[config.mk]
export PLATFORM = asap7
export DESIGN_NAME = reg_write_demux
export DESIGN_NICKNAME = d
export VERILOG_FILES = /design/src/rtl/reg_write_demux.sv
export SDC_FILE = /design/constraint.sdc
export NUM_CORES = 1
export LEC_CHECK = 0
export ABC_AREA = 1
export BUFFER_PORTS_ARGS = -buffer_cell BUFx4_ASAP7_75t_R
export CORE_ASPECT_RATIO = 0.75
export CORE_UTILIZATION = 53
export CORNER = TC
export CTS_CLUSTER_DIAMETER = 25
export DETAILED_ROUTE_END_ITERATION = 8
export GPL_TIMING_DRIVEN = 1
export PLACE_DENSITY_LB_ADDON = 0.3
export SYNTH_ARGS = -nofsm -noshare
export SYNTH_HDL_FRONTEND = slang
export SYNTH_SLANG_ARGS = --single-unit
[constraint.sdc]
# times in ps, capacitances in fF
create_clock -name clk -period 270 [get_ports clk]
set_clock_uncertainty 5 [all_clocks]
set_input_delay 27 -clock clk [delete_from_list [all_inputs] [get_ports clk]]
set_output_delay 27 -clock clk [all_outputs]
set_load 1 [all_outputs]
[src/rtl/reg_write_demux.sv]
// Register-file write demux: buffers write-back requests in a small FIFO and issues
// one registered one-hot write per cycle. Optional bypass search when WR_BYPASS_EN is defined.
module reg_write_demux #(
  parameter int DATA_WIDTH = 64,
  parameter int ADDR_WIDTH = 5,
  parameter int DEPTH      = 2,
  parameter int ZERO_REG   = 31,
  localparam int NREG      = 2**ADDR_WIDTH,
  localparam int CW        = $clog2(DEPTH) + 1
) (
  input  logic                  clk,
  input  logic                  reset_n,
  input  logic                  wr_valid,
  output logic                  wr_ready,
  input  logic [ADDR_WIDTH-1:0] wr_addr,
  input  logic [DATA_WIDTH-1:0] wr_data,
  input  logic                  rf_stall,
  output logic [NREG-1:0]       rf_we,
  output logic [ADDR_WIDTH-1:0] rf_wr_addr,
  output logic [DATA_WIDTH-1:0] rf_wdata,
`ifdef WR_BYPASS_EN
  input  logic [ADDR_WIDTH-1:0] byp_addr,
  output logic                  byp_hit,
  output logic [DATA_WIDTH-1:0] byp_data,
`endif
  output logic [CW-1:0]         count
);

  localparam int PW = $clog2(DEPTH);

  typedef struct packed {
    logic [ADDR_WIDTH-1:0] addr;
    logic [DATA_WIDTH-1:0] data;
  } wr_req_t;

  wr_req_t       mem [DEPTH];
  logic [PW-1:0] wptr, rptr;
  logic          push, pop;
  wr_req_t       head;

  // Ready depends on occupancy only, so a full queue stays closed even on a pop cycle.
  assign wr_ready = (count < CW'(DEPTH));
  assign push     = wr_valid && wr_ready;
  assign pop      = (count != '0) && !rf_stall;
  assign head     = mem[rptr];

  always_ff @(posedge clk) begin
    if (push) mem[wptr] <= '{addr: wr_addr, data: wr_data};
  end

  always_ff @(posedge clk or negedge reset_n) begin
    if (!reset_n) begin
      wptr  <= '0;
      rptr  <= '0;
      count <= '0;
    end else begin
      if (push) wptr <= wptr + 1'b1;
      if (pop)  rptr <= rptr + 1'b1;
      case ({push, pop})
        2'b10:   count <= count + 1'b1;
        2'b01:   count <= count - 1'b1;
        default: count <= count;
      endcase
    end
  end

  always_ff @(posedge clk or negedge reset_n) begin
    if (!reset_n) begin
      rf_we      <= '0;
      rf_wr_addr <= '0;
      rf_wdata   <= '0;
    end else if (pop) begin
      rf_we      <= (head.addr == ADDR_WIDTH'(ZERO_REG)) ? '0 : (NREG'(1) << head.addr);
      rf_wr_addr <= head.addr;
      rf_wdata   <= head.data;
    end else begin
      rf_we      <= '0;
    end
  end

`ifdef WR_BYPASS_EN
  // Scan oldest to youngest so the tail-most match overrides everything older.
  always_comb begin
    logic [PW-1:0] idx;
    byp_hit  = 1'b0;
    byp_data = '0;
    idx      = '0;
    if (rf_we != '0 && rf_wr_addr == byp_addr) begin
      byp_hit  = 1'b1;
      byp_data = rf_wdata;
    end
    for (int i = 0; i < DEPTH; i++) begin
      idx = rptr + PW'(i);
      if (i < int'(count) && mem[idx].addr == byp_addr) begin
        byp_hit  = 1'b1;
        byp_data = mem[idx].data;
      end
    end
    if (byp_addr == ADDR_WIDTH'(ZERO_REG)) begin
      byp_hit  = 1'b0;
      byp_data = '0;
    end
  end
`endif

endmodule

# --- Yosys cells after proc, flatten, opt, wreduce, memory -nomap -nowiden ---
# Memory sizes are Yosys's and may differ from the RTL's.
# Cells that the tools add are included.
totals:
  mem_bits_rw: 138
  word_cells: 26
  regBits: 105
  in_bits: 73
  mem_count: 1
op_classes:
  add_sub_neg: 4
  order_cmp: 1
  muxes: 5
  eq_ne: 3
  shift: 1
  n_reduce_logical: 5
mem_list:
  columns: ["name", "depth", "word_bits", "rd", "rd_clocked_by_memory_dff", "wr", "line", "source"]
  rows:
  - ["mem", 2, 69, 1, 0, 1, "36", "wr_req_t mem [DEPTH];"]
ops:
  columns: ["cell", "n"]
  rows:
  - ["2-to-1 mux 32 bit", 2]
  - ["left shift 1 x 5 -> 32 bit, first input constant", 1]
  - ["== test 5 bit, second input constant", 1]
  - ["one-hot mux 2 bit (2 select lines)", 1]
  - ["nonzero test 2 bit", 2]
  - ["adder 1 bit, second input constant", 2]
  - ["adder 2 x 1 -> 2 bit, second input constant", 1]
  - ["== test 2 x 1 -> 1 bit, second input constant", 1]
  - ["== test 2 bit, second input constant", 1]
  - ["logical AND 1 bit", 2]
  - ["< comparator 2 bit, second input constant", 1]
  - ["2-to-1 mux 1 bit", 2]
  - ["subtractor 2 x 1 -> 2 bit, second input constant", 1]
  - ["logical NOT 1 bit", 1]

# --- Logic depth before layout (Yosys ltp) ---
# Gate-level depths: netlist (run 1).
logic_depth:
  word_depth: 4
  ltp_mapped: 7
  ltp_nobuf: 5

# --- Worst setup path after synthesis (run 1) ---
# No wires, ideal clock.
synth_path:
  kind: "register -> register"
  start: "reg rptr"
  end: "reg rf_we[0]"
  stages_incl_launch_ff: 7
  setup_time_ps: 28.4
  arrival_time_ps: 221.0
  setup_slack_ps: 15.6
  n_path_buf: 2
  path_cell_list: "DFFASRHQNx1 > INVx2 > NOR2x1 > AO21x1 > BUFx3 > BUFx4f > NOR3x1"
synth_via:
  elab_chain_len: 4
  elab_cells_between_ends: 5
  classes_between: "eq/ne (1); shift (1); mux (2); memory (1)"
synth_lines:
  columns: ["item", "line", "source"]
  rows:
  - ["start: declaration", "37", "logic [PW-1:0] wptr, rptr;"]
  - ["start signal: assignment", "58", "if (pop) rptr <= rptr + 1'b1;"]
  - ["memory (2 x 69 bit) *", null, null]
  - ["== test 5 bit or left shift 1 x 5 -> 32 bit (tied branches)", "73", "rf_we <= (head.addr == ADDR_WIDTH'(ZERO_REG)) ? '0 : (NREG'(1) << head.addr);"]
  - ["2-to-1 mux 32 bit *", "73", null]
  - ["2-to-1 mux 32 bit *", "72", "end else if (pop) begin"]
  - ["end signal: assignment", "73", null]
  - ["end: declaration", "18", "output logic [NREG-1:0] rf_we,"]
# Mark *: on every way between the ends. The rest lies on a longest branch, timed or not.
# A chain may end at the register's enable or synchronous reset.

# --- Final worst setup path (run 1) ---
layout_path:
  start: "reg rptr"
  end: "reg rf_wdata[18]"
layout_via:
  elab_chain_len: 1
layout_lines:
  columns: ["item", "line", "source"]
  rows:
  - ["memory (2 x 69 bit)", null, null]
  - ["end signal: assignment", "75", "rf_wdata <= head.data;"]
  - ["end: declaration", "20", "output logic [DATA_WIDTH-1:0] rf_wdata,"]
# Every way passes these cells.

==> results of run 1 <==
repair_timing:
action,4_1_cts,5_1_grt
hold buffers,259,17
gates resized for setup,0,0
endpoints found under the hold margin,204,17
setup buffers,0,1
endpoints found under the setup margin,0,20
metrics by stage:
step | power [W] | cell area (µm²)
detailed placement | 0.00423 | 172
finish | 0.00525 | 199
floorplan | 0.00380 | 154
global placement | 0.00421 | 172
global route | 0.00543 | 199
CTS | 0.00523 | 198
sequential cells by signal, indices dropped and copies added (netlist names):
register and cells:
count 2, mem 138, rf_wdata 64, rf_we 31, rf_wr_addr 5, rptr 1, wptr 1
synthesized netlist by cell type (4+ instances only):
| library cell | n |
|---|---|
| AOI21x1_ASAP7_75t_R | 11 |
| AO21x1_ASAP7_75t_R | 251 |
| AND2x2_ASAP7_75t_R | 12 |
| AND3x1_ASAP7_75t_R | 60 |
| INVx2_ASAP7_75t_R | 4 |
| DFFHQNx1_ASAP7_75t_R | 138 |
| NOR3x1_ASAP7_75t_R | 16 |
| NOR2x1_ASAP7_75t_R | 213 |
| NAND2x1_ASAP7_75t_R | 18 |
| OAI21x1_ASAP7_75t_R | 4 |
| DFFASRHQNx1_ASAP7_75t_R | 104 |
| BUFx3_ASAP7_75t_R | 16 |
| BUFx2_ASAP7_75t_R | 47 |
| INVx1_ASAP7_75t_R | 163 |
| NAND3x1_ASAP7_75t_R | 8 |
| BUFx6f_ASAP7_75t_R | 4 |
| OA21x2_ASAP7_75t_R | 12 |
area by class of cell:
cell class	count	area, µm²
Timing Repair Buffer	472	41.0
Clock buffer	49	6.50
Tie cell	105	4.59
Inverter	167	7.41
Multi-Input combinational cell	614	56.8
Tap cell	106	3.09
Fill cell	1343	77.5
Sequential cell	242	79.7
layer usage:
layer	GRT usage, %	up-vias	part of all wire, %
M2	23.4	5809	37
M5	2.62	0	4.1
M3	20.6	608	49
M1	-	4392	-
M4	2.37	138	9.4
M7	0	-	0
M6	0	0	0
worst reg2reg max path, stage by stage, from the launching register on:
cell                     delay (ps)
DFFASRHQNx1_ASAP7_75t_R          65
BUFx3_ASAP7_75t_R                27
INVx4_ASAP7_75t_R                16
BUFx6f_ASAP7_75t_R               35
NOR2x1_ASAP7_75t_R               65
AO21x1_ASAP7_75t_R               28
AO21x1_ASAP7_75t_R               23
final timing paths:
path | cells past startpoint | from | endpoint | slack [ps]
worst max-delay path | 6 | rptr$_DFFE_PN0P_ | rf_wdata[18]$_DFFE_PN0P_ | -2
worst min-delay path | 5 | wr_data[14] | mem[1][14]$_DFFE_PP_ | 4
worst max register to register | 6 | rptr$_DFFE_PN0P_ | rf_wdata[18]$_DFFE_PN0P_ | -2
worst min register to register | 2 | mem[1][35]$_DFFE_PP_ | mem[1][35]$_DFFE_PP_ | 60
max in group asynchronous | 6 | reset_n | rf_wdata[19]$_DFFE_PN0P_ | 139
min in group asynchronous | 6 | reset_n | rf_wdata[9]$_DFFE_PN0P_ | 14
cells by family (layout without fill, tap and decap cells):
group                     after synthesis  in the layout
AOI/OAI and AO/OA                     279            279
DFF                                   242            242
other                                   2            105
buffers and inverters                 236            688
and+or+nand+nor                       333            333
xor gates and xnor gates                2              2
power by group through the flow:
stage,Combinational (W),Sequential [W],Clock [W]
2_1_floorplan,0.00176,0.00204,0
3_3_place_gp,0.00214,0.00207,0
3_5_place_dp,0.00216,0.00207,0
4_1_cts,0.00240,0.00204,0.000792
5_1_grt,0.00255,0.00206,0.000824
6_report,0.00242,0.00204,0.000788
==> metrics, run 1 <==
fraction of power consumed by the clock network=15.0%; peak per-stage delay on the critical path=65 ps; synthesized-area fraction occupied by ao, oa, aoi and oai cells=16.7%; maximum number of pins on one net before global-route repair=87; type of destination of the critical path=flip-flop; leakage power total=155 nW; count of routing violations after the opening detailed-route iteration=255; highest net fanout along the worst path=50; share of synthesized area occupied by flip-flops and latches=53.2%; most area-consuming cells after synthesis=DFFHQNx1_ASAP7_75t_R, DFFASRHQNx1_ASAP7_75t_R, AO21x1_ASAP7_75t_R, NOR2x1_ASAP7_75t_R, INVx1_ASAP7_75t_R; area share of and/or/nand/nor cells after synthesis=21.0%; CTS Buffer Depth=3; reported net switching power=0.00181 W; most common cell type on the critical path=AO21x1_ASAP7_75t_R; Max transition margin=17.8%; final hold slack=3.72 ps; worst supply voltage drop on vdd=10.5 mV; Avg Inst Size Synth=0.137 µm²; first-pass GRT wire length=4820 µm; number of antenna cells inserted=0; number of clock sinks=242; cell area power density=26400 mW/mm²; leftover overflow at the end of global routing=0; number of routed nets with antenna violations=0; CTS tree=built; Area growth syn-to-layout=33.0%; largest area contributor in the netlist=DFFHQNx1_ASAP7_75t_R; net switching share of the total power=34.5%; I/O pin count=177; Detail Route M4 WL=282 µm; combinational family with the most area after synthesis=simple AND/OR/NAND/NOR gates; proportion of layout cells with a drive suffix above 1=33.8%; part of the cycle the worst path needs=101%; core outline area=277 µm²; commonest non-fill, non-tap cell in the layout=BUFx2_ASAP7_75t_R; half-perimeter wire length after detailed placement=1790 µm; global placement routability congestion=0.529; M3 wire len=1470 µm; wire per inst=1.71 µm; H-tree depth=1; top library cells by usage in the layout, fill and taps aside=BUFx2_ASAP7_75t_R, AO21x1_ASAP7_75t_R, NOR2x1_ASAP7_75t_R; worst path setup slack after routing=-1.87 ps; Slowest-stage cell, CP=DFFASRHQNx1_ASAP7_75t_R; height of the die=16.6 µm; Total Routed Length=3000 µm; flip-flop and latch count after synthesis=242; critical setup path kind=reg -> reg; share of power burned in registers=38.8%; DRT Pass-1 Iters=4; Overall Global Routing Usage=10.0%; Yosys warnings=1; # nets final=1702; number of global-route vias before repair=10100; Tightest Pin Transition=263 ps; kind of launch point of the worst setup path=flip-flop; initial core utilization=54.1%; synthesized-area fraction occupied by xor and xnor cells=0.214%; list of cells traversed by the critical path=BUFx3 > INVx4 > BUFx6f > NOR2x1 > AO21x1 > AO21x1; final max-slew violation count=0; non-filler cells, final=1755; status=complete, but fails checks; pre-CTS setup slack=16.1 ps; clock-pin transition on the worst setup and hold timing paths=16 ps; Core Rows=53; clock network latency to the later pin of the worst-skew pair=97 ps; primary flip-flop cell chosen by synthesis mapping=DFFHQNx1_ASAP7_75t_R; Hold Path Class=in -> reg; worst endpoint required time=351 ps; DIE WIDTH=21.4 µm; part of the power in combinational logic=46.2%; minimum clock period after layout=272 ps; number of vias in the routed layout=10900; number of port buffers=175; Fin. Hold Viols=0; worst path arrival time=353 ps; adder-cell share of the synthesized area=0%; Clock Tree Root=BUFx4_ASAP7_75t_R; area fraction of the dominant cell type after synthesis=26.9%; failing checks=negative setup slack; Achievable Freq=3680 MHz; DR vias/cell=6.24; Setup TNS=-1.87 ps; number of remaining DRC errors=0; Int Pwr=0.00344 W; Final setup violation count=1; cell area after technology mapping=150 µm²; number of buffers inserted during clock tree synthesis=27; max-cap violations=0; wire length on M2=1120 µm; DIE AREA=354 µm²; share of the core filled with cells=72.0%; Yosys cell types=27; Buf+Inv Stages, Crit Path=3; setup repair after global routing missed its margin=false; DP Cell Count=1429; proportion of synthesized flip-flops having asynchronous set or reset=43.0%; family of cells with the greatest summed delay on the critical path=buffers and inverters; Post-Synthesis Cells=1094
(Power assumes the default switching activity.)
==> run 2: changes to the inputs <==
--- a/config.mk
+++ b/config.mk
@@ -8,7 +8,7 @@
 export ABC_AREA = 1
 export BUFFER_PORTS_ARGS = -buffer_cell BUFx4_ASAP7_75t_R
 export CORE_ASPECT_RATIO = 0.75
-export CORE_UTILIZATION = 53
+export CORE_UTILIZATION = 52
 export CORNER = TC
 export CTS_CLUSTER_DIAMETER = 25
 export DETAILED_ROUTE_END_ITERATION = 8
==> constraint.sdc (replaced) <==
# times in ps, capacitances in fF
create_clock -name clk -period 240 [get_ports clk]
set_clock_uncertainty 5 [all_clocks]
set_input_delay 24 -clock clk [delete_from_list [all_inputs] [get_ports clk]]
set_output_delay 24 -clock clk [all_outputs]
set_load 1 [all_outputs]
==> run 2 against run 1 <==
The flow still finishes with violations (negative setup slack). Sequential power rose by 13%. Critical path depth did not move. Routed wire length rose by 14%. Total power rose by 23%. Critical path type unchanged. Critical endpoint is now rf_wdata[57]$_DFFE_PN0P_.
==> metrics, run 2 (synthesis results as in run 1) <==
area of the multi-input gates=59.9 µm² (+5.4%); number of antenna cells inserted=0 (unchanged); kind of launch point of the worst setup path=flip-flop; failing checks=negative setup slack; max-cap violations=0 (unchanged); clock network latency to the later pin of the worst-skew pair=98 ps (+2 ps); Max transition margin=61.4% (+44 points); FILL cells=1212 (-9.8%); Fin. Hold Viols=0 (unchanged); non-filler cells, final=1875 (+6.8%); cell area power density=29500 mW/mm² (+12%); maximum number of pins on one net before global-route repair=63 (-28%); setup repair after global routing missed its margin=true; Final setup violation count=101 (+100); clock-pin transition on the worst setup and hold timing paths=17 ps (about the same); I/O pin count=177 (unchanged); first-pass GRT wire length=4980 µm (+3.4%); number of global-route vias before repair=10700 (+5.3%); proportion of layout cells with a drive suffix above 1=41.4% (+7.6 points); number of clock sinks=242 (unchanged); DRT Pass-1 Iters=3 (-1); registers with the highest flip-flop counts=mem: 138 flops, rf_wdata: 64 flops, rf_we: 31 flops; DIE WIDTH=21.6 µm (+0.87%); CTS tree=built; number of port buffers=175 (unchanged); highest net fanout along the worst path=8 (-84%); Achievable Freq=3910 MHz (+6.4%); Hold Path Class=in -> reg; Setup TNS=-859 ps (-857 ps); worst endpoint required time=315 ps (-36 ps); minimum clock period after layout=256 ps (-16.3 ps); # nets final=1818 (+6.8%); Largest register FFs=138 (unchanged); Clock Tree Root=BUFx4_ASAP7_75t_R; flip-flop and latch area=79.7 µm² (unchanged); height of the die=16.7 µm (+0.84%); grt M4 use=2.43% (+0.058 points); worst path setup slack after routing=-15.5 ps (-13.7 ps); global placement routability congestion=0.545 (+3.1%); number of routed nets with antenna violations=0 (unchanged); pre-CTS setup slack=-8.89 ps (-25.0 ps); Area growth syn-to-layout=45.9%; wire per inst=1.82 µm (+6.7%); number of buffers inserted during clock tree synthesis=28 (+3.7%); GRT M3 Usage=21.4% (+0.77 points); DR vias/cell=6.24 (about the same); type of destination of the critical path=flip-flop; critical setup path kind=reg -> reg; initial core utilization=52.5% (-1.6 points); CTS Buffer Depth=3 (unchanged); M2 Use GR=23.8% (+0.44 points); Overall Global Routing Usage=10.3% (+0.27 points); count of routing violations after the opening detailed-route iteration=255 (unchanged); register name with the most flops=mem; number of vias in the routed layout=11700 (+6.9%); Core Rows=54 (+1.9%); commonest non-fill, non-tap cell in the layout=BUFx2_ASAP7_75t_R; leakage power total=182 nW (+18%); worst supply voltage drop on vdd=10.6 mV (+0.60%); DP Cell Count=1450 (+1.5%); number of remaining DRC errors=0 (unchanged); status=complete, but fails checks; Total Routed Length=3420 µm (+14%); half-perimeter wire length after detailed placement=1900 µm (+6.6%); layer carrying the most global-route usage=M2; top library cells by usage in the layout, fill and taps aside=BUFx2_ASAP7_75t_R, AO21x1_ASAP7_75t_R, NOR2x1_ASAP7_75t_R; core outline area=285 µm² (+3.0%); Tightest Pin Transition=124 ps (-140 ps); worst path arrival time=331 ps (-23 ps); H-tree depth=1 (unchanged); leftover overflow at the end of global routing=0 (unchanged); DIE AREA=361 µm² (+1.7%); part of the cycle the worst path needs=106% (+5.8 points); final max-slew violation count=0 (unchanged)
-- run 2: changes by cell type in the layout (fill, tap and decap cells not counted), sizes merged --
cell / change
CKINVDC: +1
BUF: +117
-- run 2: cell type report --
type | instances | share of cell area [%]
inverters | 167 | 3.44
flip-flops and latches | 242 | 36.5
tie cells | 105 | 2.10
multi-input cells | 614 | 27.4
clock inverters | 1 | 0.147
well taps | 108 | 1.44
clock buffers | 51 | 3.15
repair buffers | 587 | 25.8
-- run 2: timing repair --
item / in CTS / in global routing
gates cloned: 2 / 13
hold buffers: 274 / 16
setup buffers: 11 / 57
pin swaps: 6 / 24
setup endpoints to repair: 58 / 241
endpoints found under the hold margin: 247 / 16
gates resized for setup: 15 / 129
-- run 2: per-stage QoR --
step	total power [W]	instance area, µm²	utilization, %	hold WS (ps)
4_1_cts	0.00596	205	71.8	0.0179
3_5_place_dp	0.00487	175	61.6	28.1
6_report	0.00644	219	76.7	4.38
5_1_grt	0.00665	219	76.7	0.804
3_3_place_gp	0.00484	175	61.6	28.1
2_1_floorplan	0.00429	155	-	-2.16
-- run 2: worst paths after layout --
kind	start	to	slack [ps]	cells after the start
setup / recovery	count[1]$_DFFE_PN0P_	rf_wdata[57]$_DFFE_PN0P_	-16	6
hold / removal	wr_data[5]	mem[0][5]$_DFFE_PP_	4	5
setup reg to reg	count[1]$_DFFE_PN0P_	rf_wdata[57]$_DFFE_PN0P_	-16	6
hold reg to reg	mem[1][16]$_DFFE_PP_	mem[1][16]$_DFFE_PP_	59	2
max in group asynchronous	reset_n	rf_wdata[56]$_DFFE_PN0P_	109	7
min in group asynchronous	reset_n	rf_wdata[15]$_DFFE_PN0P_	12	6
-- run 2: routing by layer --
metal	vias up	routed length (µm)
M1	4625	-
M2	6256	1220
M3	674	1740
M4	151	329
M5	0	132
M6	0	0
M7	-	0
-- run 2: power breakdown --
group	internal (W)	total, W	switching, W
clock network	0.000516	0.000928	0.000413
registers	0.00199	0.00230	0.000318
logic	0.00171	0.00321	0.00150
-- run 2: worst max-delay path, stage by stage (launching register included) --
cell and delay, ps:
DFFASRHQNx1_ASAP7_75t_R 76, INVx2_ASAP7_75t_R 20, OA21x2_ASAP7_75t_R 41, BUFx6f_ASAP7_75t_R 31, BUFx6f_ASAP7_75t_R 28, NOR2x1_ASAP7_75t_R 14, AOI21x1_ASAP7_75t_R 13
